**src/rtl/mcu_dp_pkg.sv**
```systemverilog
// Shared constants for the MCU datapath blocks: selector modes, default data width
// and the round-robin pointer wrap helper.
package mcu_dp_pkg;

   localparam int MODE_SEL = 0;
   localparam int MODE_RR  = 1;
   localparam int DATA_W   = 32;

   // Channel index after idx, wrapping back to 0 past the last of n channels.
   function automatic int rr_wrap_inc(input int idx, input int n);
      return (idx + 1 >= n) ? 0 : idx + 1;
   endfunction

endpackage

```
**src/rtl/mux_n_1_hs_if.sv**
```systemverilog
// Handshake bundle between N producers, the selector and its single consumer.
// The selector takes the slave view; the producer/consumer side takes the master view.
interface mux_n_1_hs_if #(
   parameter int WIDTH = 32,
   parameter int N     = 4
);
   localparam int SEL_W = (N > 1) ? $clog2(N) : 1;

   logic [N*WIDTH-1:0] in_data;
   logic [N-1:0]       in_valid;
   logic [N-1:0]       in_ready;
   logic [SEL_W-1:0]   sel;
   logic [WIDTH-1:0]   out_data;
   logic [SEL_W-1:0]   out_chan;
   logic               out_valid;
   logic               out_ready;

   modport slave (
      input  in_data, in_valid, sel, out_ready,
      output in_ready, out_data, out_chan, out_valid
   );

   modport master (
      output in_data, in_valid, sel, out_ready,
      input  in_ready, out_data, out_chan, out_valid
   );

endinterface

```
**src/rtl/rr_arbiter.sv**
```systemverilog
// Combinational round-robin arbiter: grants the first requesting channel found
// when scanning from ptr_i upwards, wrapping from N-1 back to 0.
module rr_arbiter #(
   parameter int N     = 4,
   parameter int SEL_W = 2
) (
   input  logic [N-1:0]     req_i,
   input  logic [SEL_W-1:0] ptr_i,
   output logic             grant_vld_o,
   output logic [SEL_W-1:0] grant_idx_o
);

   int idx;

   always_comb begin
      grant_vld_o = 1'b0;
      grant_idx_o = '0;
      idx         = 0;
      // ptr_i is always below N, so a single subtraction folds the scan back into range.
      for (int k = 0; k < N; k++) begin
         idx = int'(ptr_i) + k;
         if (idx >= N) begin
            idx = idx - N;
         end
         if (!grant_vld_o && req_i[idx]) begin
            grant_vld_o = 1'b1;
            grant_idx_o = SEL_W'(idx);
         end
      end
   end

endmodule

```
**src/rtl/mux_n_1_hs.sv**
```systemverilog
// N-to-1 handshake selector with a registered output word; the channel comes either
// from an external select or from a round-robin arbiter over the valid inputs.
module mux_n_1_hs
   import mcu_dp_pkg::*;
#(
   parameter int WIDTH = DATA_W,
   parameter int N     = 4,
   parameter int MODE  = MODE_SEL
) (
   input  logic         clk,
   input  logic         rst,
   mux_n_1_hs_if.slave  bus
);

   localparam int SEL_W = (N > 1) ? $clog2(N) : 1;

   logic             can_load;
   logic             grant_vld;
   logic [SEL_W-1:0] grant_idx;
   logic [N-1:0]     ready;
   logic             xfer;
   logic [WIDTH-1:0] sel_data;

   logic             out_valid_q, out_valid_d;
   logic [WIDTH-1:0] out_data_q,  out_data_d;
   logic [SEL_W-1:0] out_chan_q,  out_chan_d;
   logic [SEL_W-1:0] ptr_q,       ptr_d;

   assign can_load = !out_valid_q || bus.out_ready;

   generate
      if (MODE == MODE_RR) begin : g_rr
         rr_arbiter #(
            .N     (N),
            .SEL_W (SEL_W)
         ) u_arb (
            .req_i       (bus.in_valid),
            .ptr_i       (ptr_q),
            .grant_vld_o (grant_vld),
            .grant_idx_o (grant_idx)
         );
      end else begin : g_sel
         // A select value that names no channel (possible when N is not a power of two) grants nothing.
         assign grant_vld = (int'(bus.sel) < N);
         assign grant_idx = bus.sel;
      end
   endgenerate

   always_comb begin
      ready = '0;
      if (!rst && grant_vld && can_load) begin
         ready[grant_idx] = 1'b1;
      end
   end

   assign xfer = |(ready & bus.in_valid);

   always_comb begin
      sel_data = '0;
      for (int i = 0; i < N; i++) begin
         if (grant_idx == SEL_W'(i)) begin
            sel_data = bus.in_data[i*WIDTH +: WIDTH];
         end
      end
   end

   always_comb begin
      out_valid_d = out_valid_q;
      out_data_d  = out_data_q;
      out_chan_d  = out_chan_q;
      ptr_d       = ptr_q;
      if (xfer) begin
         out_valid_d = 1'b1;
         out_data_d  = sel_data;
         out_chan_d  = grant_idx;
         if (MODE == MODE_RR) begin
            ptr_d = SEL_W'(rr_wrap_inc(int'(grant_idx), N));
         end
      end else if (bus.out_ready) begin
         out_valid_d = 1'b0;
      end
   end

   always_ff @(posedge clk) begin
      if (rst) begin
         out_valid_q <= 1'b0;
         out_data_q  <= '0;
         out_chan_q  <= '0;
         ptr_q       <= '0;
      end else begin
         out_valid_q <= out_valid_d;
         out_data_q  <= out_data_d;
         out_chan_q  <= out_chan_d;
         ptr_q       <= ptr_d;
      end
   end

   assign bus.in_ready  = ready;
   assign bus.out_valid = out_valid_q;
   assign bus.out_data  = out_data_q;
   assign bus.out_chan  = out_chan_q;

endmodule

```
**src/flat_wrapper.sv**
```systemverilog
// flat-port wrapper written by rule: the top's interface ports become plain ports
module mux_n_1_hs_flat import mcu_dp_pkg::*;
#(
   parameter int WIDTH = DATA_W,
   parameter int N     = 4,
   parameter int MODE  = MODE_SEL
)
  (clk, rst, bus_in_data, bus_in_valid, bus_sel, bus_out_ready, bus_in_ready, bus_out_data, bus_out_chan, bus_out_valid);
  mux_n_1_hs_if #(.WIDTH(WIDTH), .N(N)) bus_i ();
  input  logic clk;
  input  logic rst;
  input wire logic [$bits(bus_i.in_data)-1:0] bus_in_data;
  input wire logic [$bits(bus_i.in_valid)-1:0] bus_in_valid;
  input wire logic [$bits(bus_i.sel)-1:0] bus_sel;
  input wire logic [$bits(bus_i.out_ready)-1:0] bus_out_ready;
  output wire logic [$bits(bus_i.in_ready)-1:0] bus_in_ready;
  output wire logic [$bits(bus_i.out_data)-1:0] bus_out_data;
  output wire logic [$bits(bus_i.out_chan)-1:0] bus_out_chan;
  output wire logic [$bits(bus_i.out_valid)-1:0] bus_out_valid;
  assign bus_i.in_data = bus_in_data;
  assign bus_i.in_valid = bus_in_valid;
  assign bus_i.sel = bus_sel;
  assign bus_i.out_ready = bus_out_ready;
  assign bus_in_ready = bus_i.in_ready;
  assign bus_out_data = bus_i.out_data;
  assign bus_out_chan = bus_i.out_chan;
  assign bus_out_valid = bus_i.out_valid;
  mux_n_1_hs #(.WIDTH(WIDTH), .N(N), .MODE(MODE)) u_core (.clk(clk), .rst(rst), .bus(bus_i));
endmodule
```
**config.mk**
```make
export PLATFORM = asap7
export DESIGN_NAME = mux_n_1_hs_flat
export DESIGN_NICKNAME = d
export VERILOG_FILES = /design/src/rtl/mcu_dp_pkg.sv /design/src/rtl/mux_n_1_hs_if.sv /design/src/rtl/rr_arbiter.sv /design/src/rtl/mux_n_1_hs.sv /design/src/flat_wrapper.sv
export SDC_FILE = /design/constraint.sdc
export NUM_CORES = 1
export LEC_CHECK = 0
export BUFFER_PORTS_ARGS = -buffer_cell BUFx2_ASAP7_75t_R
export CAP_MARGIN = 10
export CELL_PAD_IN_SITES_DETAIL_PLACEMENT = 1
export CELL_PAD_IN_SITES_GLOBAL_PLACEMENT = 1
export CORE_AREA = 1 1 12.7 12.9
export CORNER = TC
export CTS_BUF_LIST = BUFx8_ASAP7_75t_R
export DETAILED_ROUTE_END_ITERATION = 6
export DIE_AREA = 0 0 13.7 13.9
export PLACE_DENSITY_LB_ADDON = 0.05
export SLEW_MARGIN = 5
export SYNTH_ARGS = -nofsm -noshare
export SYNTH_HDL_FRONTEND = slang
export SYNTH_SLANG_ARGS = --single-unit
```
**constraint.sdc**
```tcl
# times in ps, capacitances in fF
create_clock -name clk -period 240 [get_ports clk]
set_input_delay 24 -clock clk [delete_from_list [all_inputs] [get_ports clk]]
set_output_delay 24 -clock clk [all_outputs]
set_load 2 [all_outputs]
```
After elaboration in Yosys (flattened, before gate mapping)
Cells that the tools add are included.

word-level totals
  register bits = 35
  latch bits = 0
  bits in writable memories = 0
  memory bits (read-only) = 0
  input port bits = 137
  output and inout bits = 39
  logic and storage cells = 26
  memories kept = 0

operators by class
  add/subtract/negate cells = 0
  multipliers = 0
  divide/modulo/power cells = 0
  magnitude comparators = 2
  equality and inequality tests = 3
  shifts and indexed selects = 0
  mux-type cells = 9
  bitwise operators = 1
  reductions and logical operators = 8

operators by type and width
  kind                                                                                 count
  32-bit two-way mux                                                                   4
  4-bit bitwise AND                                                                    1
  2-bit equality test, second input constant                                           2
  4-bit two-way mux                                                                    1
  4-bit OR reduction                                                                   1
  2-bit by 3-bit < comparator with 1-bit output, second input constant                 1
  1-bit two-way mux                                                                    3
  1-bit demux with 2-bit select                                                        1
  2-bit by 1-bit equality test with 1-bit output, second input constant                1
  2-bit by 1-bit greater-or-equal comparator with 1-bit output, second input constant  1
  1-bit logical AND                                                                    2
  1-bit logical NOT                                                                    2
  2-bit logical NOT                                                                    1
  2-bit nonzero test                                                                   1
  1-bit logical OR                                                                     1

Longest topological paths before layout
Gate-level depths: netlist (run 1).

  depth after elaboration = 8
  gate-level depth with buffers = 8
  depth with buffers taken out = 5

Least setup slack after synthesis (run 1)
No wires, ideal clock.

  kind = register to register
  start point = reg u_core.out_valid_q, in the netlist u_core.bus.out_valid
  end point = reg u_core.out_data_q[0], in the netlist u_core.bus.out_data[0]
  setup time = 20.7 ps
  arrival time = 232.1 ps
  required time = 219.3 ps
  path slack = -12.7 ps
  stages on the path, launching flop included = 8
  path buffers = 2
  period minus slack after synthesis = 252.7 ps
  cells stage by stage = DFFHQNx1 OR2x2 AND3x2 AO32x1 BUFx6f BUFx4f OR4x1 OAI21x1

on the way
  cells in the longest elaborated chain, start to end = 6

ends and longest elaborated chain
  what                    RTL line          text
  start, declared         mux_n_1_hs.sv:24  logic out_valid_q, out_valid_d;
  start signal, assigned  mux_n_1_hs.sv:91  out_valid_q <= out_valid_d;
  1-bit logical NOT       mux_n_1_hs.sv:29  assign can_load = !out_valid_q || bus.out_ready;
  1-bit logical OR        mux_n_1_hs.sv:29
  1-bit logical AND       mux_n_1_hs.sv:51  if (!rst && grant_vld && can_load) begin
  4-bit two-way mux       mux_n_1_hs.sv:51
  4-bit bitwise AND       mux_n_1_hs.sv:56  assign xfer = |(ready & bus.in_valid);
  4-bit OR reduction      mux_n_1_hs.sv:56
  end signal, assigned    mux_n_1_hs.sv:92  out_data_q <= out_data_d;
  end, declared           mux_n_1_hs.sv:25  logic [WIDTH-1:0] out_data_q, out_data_d;

Every way passes these cells.
A chain may end at the register's enable or synchronous reset.

Worst setup path after layout (run 1)
  start point = reg u_core.out_valid_q, in the netlist u_core.bus.out_valid
  end point = reg u_core.out_data_q[25], in the netlist u_core.bus.out_data[25]

Same word-level chain as after synthesis.

==> results.cfg, run 1 <==
[sta]
tightest_slew_ps = 135
setup_ws_ps = -10.1
setup_viol = 33
setup_tns_ps = -249
max_freq_mhz = 4000
fin_skew_ps = 2.13
hold_viol_final = 0
fin_crit_sh_pct = 104
min_period_ps = 250
slew_headroom_pct = 58.0
whs_ps = 16.2
rsz0062_at_grt = true
maxSlewViolCount = 0

[power_and_ir_drop]
switching_share_pct = 29.3
pwr-share-seq_pct = 36.4
intPower_mw = 0.417
pwr-share-comb_pct = 36.9
p_leak_nw = 49.4
clock_power_share_pct = 26.6
vdd_ir_drop_max_mv = 2.44
power_per_cell_area_nw_per_um2 = 10400
switchingPower_mw = 0.173

[critical_path]
critPathSlowestCell = DFFHQNx1
cp-startpoint = u_core.bus.out_valid
arrival_ps = 285
end_kind = flop
cp-endpoint = u_core.bus.out_data[25]
crit_path_max_incr_delay_ps = 52
r2r_cells = 6
timing.rr.end = u_core.bus.out_data[25]
crit_fanout = 33
worstPathCellList = OR2x2, AND3x2, AO32x1, BUFx10, OR4x1, OAI21x1
path_class = reg2reg
regToRegStartpoint = u_core.bus.out_valid
required_ps = 274
ff2ff_setup_slack_ps = -10
start_kind = flop

[placement]
dp_hpwl_um = 979
port_buffers = 175
place_congestion = 0.549

[yosys]
synth_top_area_cell = DFFHQNx1
ys_ff_latch = 35
syn_area_per_cell_um2 = 0.109
syn_area_um2 = 41.6
synthTopCellsByCount = INVx1 (68), OAI21x1 (64), DFFHQNx1 (35)
async_reset_ff_share_pct = 0
yosys_warnings = 1
seq_area_frac_synth_pct = 24.5
ys.flop_type = DFFHQNx1
synth_top_area_share_pct = 24.5
ys_types = 23
syn_nets = 519
yosys-top-cells-area = DFFHQNx1 (25%), OAI21x1 (18%), OA211x2 (9.3%)
yosys.cell_count.top_type = INVx1
syn_inst = 382

[grt]
grt_pass1_wl_um = 1890
gr-usage-all-layers_pct = 7.67
gr-total-overflow = 0
grt_max_degree = 60
first_global_vias = 4240

[drt]
vias = 3829
avgViaCountPerCell = 6.02
drt_iter0_drc = 58
dr.pass1.iters = 4
drc = 0
ant_nets = 0
wl_per_cell_um = 1.87
wl_um = 1190

[layout]
antennaDiodeCount = 0
final_nets = 686
drive_above_1_share_pct = 50.4
syn_to_final_growth_pct = 37.0
fill_cells = 993

[clock_tree]
clk_latency_ps = 47
htree_levels = 2
cts_made_buffers = 5
cts_tree = done
hold_buffers = 0
clkTransAtPathRegs_ps = 14
clockBufferDepth = 2
cts-root-buf = BUFx8
clock_sinks = 35

[run_status]
violations = negative setup slack
status = finished, violations left

[floorplanning]
die_x_um = 13.7
start_util_pct = 30.7
row_count = 43
dieHeight_um = 13.9
io_pins = 176
die_area_um2 = 190
core_um2 = 135

[hold_path]
holdCritPathClass = in2reg

[job]
maxCapViolations = 0
==> how the worst min path moves through the flow <==
stage	from	endpoint	slack (ps)	cells past startpoint
after floorplan	bus_out_ready	u_core.bus.out_valid	45	2
after global placement	u_core.bus.out_chan[1]	u_core.bus.out_chan[1]	58	1
after detailed placement	u_core.bus.out_chan[1]	u_core.bus.out_chan[1]	59	1
after CTS	bus_in_data[98]	u_core.bus.out_data[2]	16	4
after global routing	bus_in_data[98]	u_core.bus.out_data[2]	15	4
final	bus_in_data[105]	u_core.bus.out_data[9]	16	4
==> worst max-delay path: cells and delay by family (launching register included) <==
family / cells / cell delay [ps]
AOI/OAI and AO/OA: 2 / 49
buffers and inverters: 1 / 35
DFF: 1 / 52
and+or+nand+nor: 3 / 96
==> power groups by stage <==
| stage | registers [mW] | clock network, mW | logic [mW] |
|---|---|---|---|
| 2_1_floorplan | 0.219 | 0 | 0.147 |
| 3_3_place_gp | 0.220 | 0 | 0.219 |
| 3_5_place_dp | 0.221 | 0 | 0.221 |
| 4_1_cts | 0.215 | 0.162 | 0.222 |
| 5_1_grt | 0.216 | 0.167 | 0.231 |
| 6_report | 0.215 | 0.157 | 0.218 |
==> flip-flops by register name, indices dropped and copies added (netlist names) <==
signal	count
u_core.bus.out_chan	2
u_core.bus.out_data	32
u_core.bus.out_valid	1
==> cells in the final DEF, fill, tap and decap left out <==
master / netlist / routed
BUFx3: 1 / 14
BUFx6f: 5 / 9
BUFx8: 0 / 7
AND2x2: 4 / 4
OR4x1: 32 / 32
OR2x2: 33 / 33
AO21x1: 33 / 33
AO32x1: 1 / 1
BUFx2: 25 / 172
INVx2: 2 / 2
NOR2x2: 1 / 1
NAND2x1: 32 / 32
OAI21x1: 64 / 64
NOR2x1: 1 / 1
DFFHQNx1: 35 / 35
INVx1: 68 / 69
AOI21x1: 1 / 1
OA211x2: 33 / 33
BUFx10: 0 / 1
AOI221x1: 1 / 1
AND3x1: 3 / 3
AND3x2: 1 / 1
OR3x1: 1 / 1
==> cell type report <==
cell class / instances / area (um2) / area share (%)
inverters: 70 / 3.09 / 5.42
multi-input cells: 241 / 24.6 / 43.2
well taps: 86 / 2.51 / 4.40
clock inverters: 1 / 0.0437 / 0.0768
clock buffers: 7 / 1.22 / 2.15
repair buffers: 196 / 15.3 / 26.8
flip-flops and latches: 35 / 10.2 / 17.9
==> per-layer routing <==
| metal | global-route usage, % | vias up | routed length, um |
|---|---|---|---|
| M4 | 3.14 | 109 | 98 |
| M7 | 0 | - | 0 |
| M2 | 14.1 | 1894 | 419 |
| M3 | 15.8 | 212 | 555 |
| M6 | 0 | 0 | 0 |
| M1 | - | 1612 | - |
| M5 | 4.65 | 2 | 118 |
==> per-stage QoR <==
stage | worst slack (ps) | cells | util (%) | total power [mW] | cell area [um2]
final | -10.1 | 636 | 42.1 | 0.590 | 57.0
after global routing | -19.2 | 636 | 42.1 | 0.615 | 57.0
after CTS | -10.7 | 636 | 42.1 | 0.599 | 57.0
after detailed placement | -14.5 | 628 | 41.1 | 0.441 | 55.6
after global placement | -11.1 | 628 | 41.1 | 0.439 | 55.6
after floorplan | -11.0 | 382 | - | 0.366 | 41.6
==> what timing repair did <==
item,4_1_cts,5_1_grt
setup endpoints to repair,35,37
pin swaps,0,2
gates cloned,0,0
setup buffers,0,0
resized for setup,3,0
==> cells by family (layout without fill, tap and decap cells) <==
kind of cell / after synthesis / count (layout) / share of synthesized area [%]
flip-flops: 35 / 35 / 24.5
AND/OR/NAND/NOR: 108 / 108 / 24.0
buffers and inverters: 106 / 274 / 16.2
AO/OA/AOI/OAI: 133 / 133 / 35.2
(Power assumes the default switching activity.)
==> inputs of run 2 (changes only) <==
Settings changed: SETUP_SLACK_MARGIN set to 50.0, SLEW_MARGIN 5 to 10.
==> results.cfg, run 2 (synthesis results as in run 1) <==
[run_status]
status = finished, violations left
violations = negative setup slack

[critical_path]
required_ps = 275
end_kind = flop
crit_fanout = 33
arrival_ps = 285
start_kind = flop
path_class = reg2reg

[sta]
setup_ws_ps = -10.8
whs_ps = 15.5
slew_headroom_pct = 70.1
fin_crit_sh_pct = 105
min_period_ps = 251
setup_tns_ps = -217
tightest_slew_ps = 95.7
maxSlewViolCount = 0
setup_viol = 33
fin_skew_ps = 1.52
max_freq_mhz = 3990
hold_viol_final = 0
rsz0062_at_grt = true

[placement]
dp_slack_ps = -12.3
place_congestion = 0.550
port_buffers = 175
dp_hpwl_um = 978

[drt]
drc = 0
wl_um = 1210
wl_per_cell_um = 1.89
avgViaCountPerCell = 6.11
ant_nets = 0
drt_iter0_drc = 58
vias = 3897
dr.pass1.iters = 4

[layout]
seqCellArea_um2 = 10.2
multi_input_area_um2 = 24.6
final_util_pct = 42.0
fill_cells = 976
largest_register_ff_count = 32
final_nets = 688
layout_common_cells = BUFx2 (171), INVx1 (70), OAI21x1 (64)
antennaDiodeCount = 0
syn_to_final_growth_pct = 36.9
final_common_cell = BUFx2
drive_above_1_share_pct = 50.4

[clock_tree]
cts_tree = done
cts-root-buf = BUFx8
clockBufferDepth = 2
cts_made_buffers = 5
clkTransAtPathRegs_ps = 15
hold_buffers = 0
clock_sinks = 35
htree_levels = 2
clk_latency_ps = 46

[floorplanning]
start_util_pct = 30.7
die_area_um2 = 190
dieHeight_um = 13.9
row_count = 43
die_x_um = 13.7
core_um2 = 135
io_pins = 176

[grt]
grt_pass1_wl_um = 1920
grt_max_degree = 52
gr-total-overflow = 0
gr-usage-all-layers_pct = 7.79
first_global_vias = 4154

[job]
maxCapViolations = 0

[power_and_ir_drop]
total_power_mw = 0.566
vdd_ir_drop_max_mv = 3.28
power_per_cell_area_nw_per_um2 = 9950
p_leak_nw = 49.6

[hold_path]
holdCritPathClass = in2reg
[run 2: cell count changes in the layout (fill, tap and decap cells not counted)]
cell	before	now
INVx1	69	70
BUFx3	14	19
BUFx2	172	171
BUFx12f	0	1
INVx2	2	3
BUFx6f	9	6
BUFx8	7	5
[run 2: area by class of cell]
cell class | instances | share of cell area [%]
clock buffers | 5 | 1.54
clock inverters | 3 | 0.256
inverters | 70 | 5.43
multi-input cells | 241 | 43.3
flip-flops and latches | 35 | 17.9
well taps | 86 | 4.41
repair buffers | 198 | 27.2
[run 2: repair_timing]
action | 4_1_cts | 5_1_grt
gates resized for setup | 7 | 0
setup buffers | 2 | 0
gates cloned | 0 | 0
setup endpoints to repair | 39 | 39
pin swaps | 0 | 2
[run 2: final timing paths]
kind,depth (start not counted),endpoint,slack (ps),from
worst min-delay path,4,u_core.bus.out_data[13],16,bus_in_data[109]
worst min register to register,1,u_core.bus.out_chan[1],59,u_core.bus.out_chan[1]
worst max register to register,6,u_core.bus.out_data[25],-11,u_core.bus.out_valid
worst max-delay path,6,u_core.bus.out_data[25],-11,u_core.bus.out_valid
[run 2: worst max-delay path, stage by stage, from the launching register on]
cell and delay, ps:
DFFHQNx1 52, OR2x2 29, AND3x2 22, AO32x1 37, BUFx10 33, OR4x1 46
OAI21x1 10
[run 2: metal layers]
metal  wire length [um]  vias to the layer above  track usage [%]
M1                    -                     1616                -
M2                  437                     1946             15.1
M4                   96                      103             3.10
M5                  120                        2             4.61
M6                    0                        0                0
M7                    0                        -                0
M3                  553                      230             15.5
[run 2: through the flow]
step                      area (um2)  std cells
after global routing            56.9        638
after global placement          55.4        628
final                           56.9        638
after floorplan                 41.6        382
after CTS                       56.9        638
after detailed placement        55.4        628
[run 2: where the power goes]
part           internal (mW)  switching [mW]
sequential             0.204          0.0111
clock                 0.0733          0.0587
combinational          0.114           0.105
==> inputs of run 3 (changes only) <==
Settings changed: PLACE_DENSITY_LB_ADDON 0.05 to 0.08.
==> results.cfg, run 3 (synthesis results as in run 1) <==
[run_status]
status = finished, violations left
violations = negative setup slack

[critical_path]
cp.buffers_inverters = 1
timing.rr.end = u_core.bus.out_chan[0]
end_kind = flop
required_ps = 283
ff2ff_setup_slack_ps = -15
crit_fanout = 9
worstPathCellList = OR2x2, AND2x2, AO32x2, BUFx6f, OR3x1, OA211x2
cp_top_family = compound AO/OA/AOI/OAI gates
start_kind = flop
cp.depth = 6
path_class = reg2reg
regToRegStartpoint = u_core.bus.out_valid
critPathSlowestCell = DFFHQNx1
arrival_ps = 297
r2r_cells = 6
crit_path_max_incr_delay_ps = 53

[hold_path]
min_from = bus_in_data[108]
holdCritPathClass = in2reg
whs_endpoint = u_core.bus.out_data[12]
whs_path_depth = 4

[drt]
wl_um = 1230
avgViaCountPerCell = 6.07
dr.pass1.iters = 2
ant_nets = 0
vias = 3896
wl_per_cell_um = 1.91
drt_iter0_drc = 47
drc = 0

[power_and_ir_drop]
switchingPower_mw = 0.176
pwr-share-comb_pct = 38.9
switching_share_pct = 30.8
vdd_ir_drop_max_mv = 2.85
p_leak_nw = 50.8
clock_power_share_pct = 23.3
power_per_cell_area_nw_per_um2 = 9910
pwr-share-seq_pct = 37.7
intPower_mw = 0.394

[sta]
setup_viol = 35
fin_crit_sh_pct = 106
rsz0062_at_grt = true
fin_skew_ps = 1.67
whs_ps = 15.4
slew_headroom_pct = 66.4
maxSlewViolCount = 0
tightest_slew_ps = 108
min_period_ps = 255
hold_viol_final = 0
setup_ws_ps = -14.6
max_freq_mhz = 3930

[clock_tree]
cts_made_buffers = 5
clk_latency_ps = 47
cts-root-buf = BUFx8
cts_tree = done
clockBufferDepth = 2
clkTransAtPathRegs_ps = 15
hold_buffers = 0
htree_levels = 2
clock_sinks = 35

[floorplanning]
core_um2 = 135
dieHeight_um = 13.9
die_area_um2 = 190
start_util_pct = 30.7
row_count = 43
die_x_um = 13.7
io_pins = 176

[grt]
gr-total-overflow = 0
grt_pass1_wl_um = 1950
gr-usage-all-layers_pct = 7.81
grt_max_degree = 62
first_global_vias = 4255

[layout]
largest_register_ff_count = 32
syn_to_final_growth_pct = 38.3
final_util_pct = 42.5
final_nets = 692
antennaDiodeCount = 0
layout_common_cells = BUFx2 (170), INVx1 (70), OAI21x1 (64)
drive_above_1_share_pct = 51.1
fill_cells = 1004
final_common_cell = BUFx2

[placement]
dp_hpwl_um = 960
port_buffers = 175
place_congestion = 0.536

[job]
maxCapViolations = 0
## run 3: cell count changes in the layout (fill, tap and decap cells not counted), sizes merged
cell,previous run,this run
BUF,203,207
## run 3: cell type report
class | instances | area [um2] | area share, %
multi-input cells | 241 | 24.7 | 42.9
flip-flops and latches | 35 | 10.2 | 17.8
inverters | 70 | 3.09 | 5.38
repair buffers | 202 | 16.0 | 27.8
clock buffers | 5 | 0.875 | 1.52
clock inverters | 3 | 0.146 | 0.254
well taps | 86 | 2.51 | 4.36
## run 3: power groups by stage
stage | sequential [mW] | combinational, mW | clock (mW)
6_report | 0.215 | 0.222 | 0.133
3_3_place_gp | 0.220 | 0.218 | 0
2_1_floorplan | 0.219 | 0.147 | 0
5_1_grt | 0.216 | 0.236 | 0.143
3_5_place_dp | 0.221 | 0.220 | 0
4_1_cts | 0.215 | 0.223 | 0.137
## run 3: routing by layer
layer / wire length [um] / part of all wire (%) / track usage, % / vias up
M7: 0 / 0 / 0 / -
M6: 0 / 0 / 0 / 0
M5: 114 / 9.3 / 4.41 / 4
M4: 107 / 8.7 / 3.34 / 108
M3: 558 / 46 / 15.6 / 220
M2: 446 / 36 / 15.0 / 1940
M1: - / - / - / 1624
## run 3: how the worst max path moves through the flow
| stage | startpoint | slack (ps) | to |
|---|---|---|---|
| floorplan | u_core.bus.out_valid | -11 | u_core.bus.out_data[9] |
| global placement | u_core.bus.out_valid | -17 | u_core.bus.out_data[22] |
| detailed placement | u_core.bus.out_valid | -21 | u_core.bus.out_data[25] |
| CTS | u_core.bus.out_valid | -13 | u_core.bus.out_chan[0] |
| global route | u_core.bus.out_valid | -23 | u_core.bus.out_chan[0] |
| finish | u_core.bus.out_valid | -15 | u_core.bus.out_chan[0] |
## run 3: per-stage QoR
step	cells	setup slack [ps]	area, um2	power, mW	TNS (ps)
6_report	642	-14.6	57.5	0.570	-365
5_1_grt	642	-22.7	57.5	0.595	-642
4_1_cts	640	-12.9	57.1	0.575	-275
3_5_place_dp	629	-20.9	55.7	0.441	-580
3_3_place_gp	629	-16.8	55.7	0.439	-490
2_1_floorplan	382	-11.0	41.6	0.366	-337
## run 3: what timing repair did
item                       CTS  global route
cloned                       1             1
setup endpoints to repair   39            39
gates resized for setup      9             6
setup buffers                2             1
hold endpoints to repair     0             0
pin swaps                    9             1
## run 3: tightest hold or removal path, cell delays in order
cell and delay, ps:
BUFx2 16, OAI21x1 10, AO21x1 18, OAI21x1 9
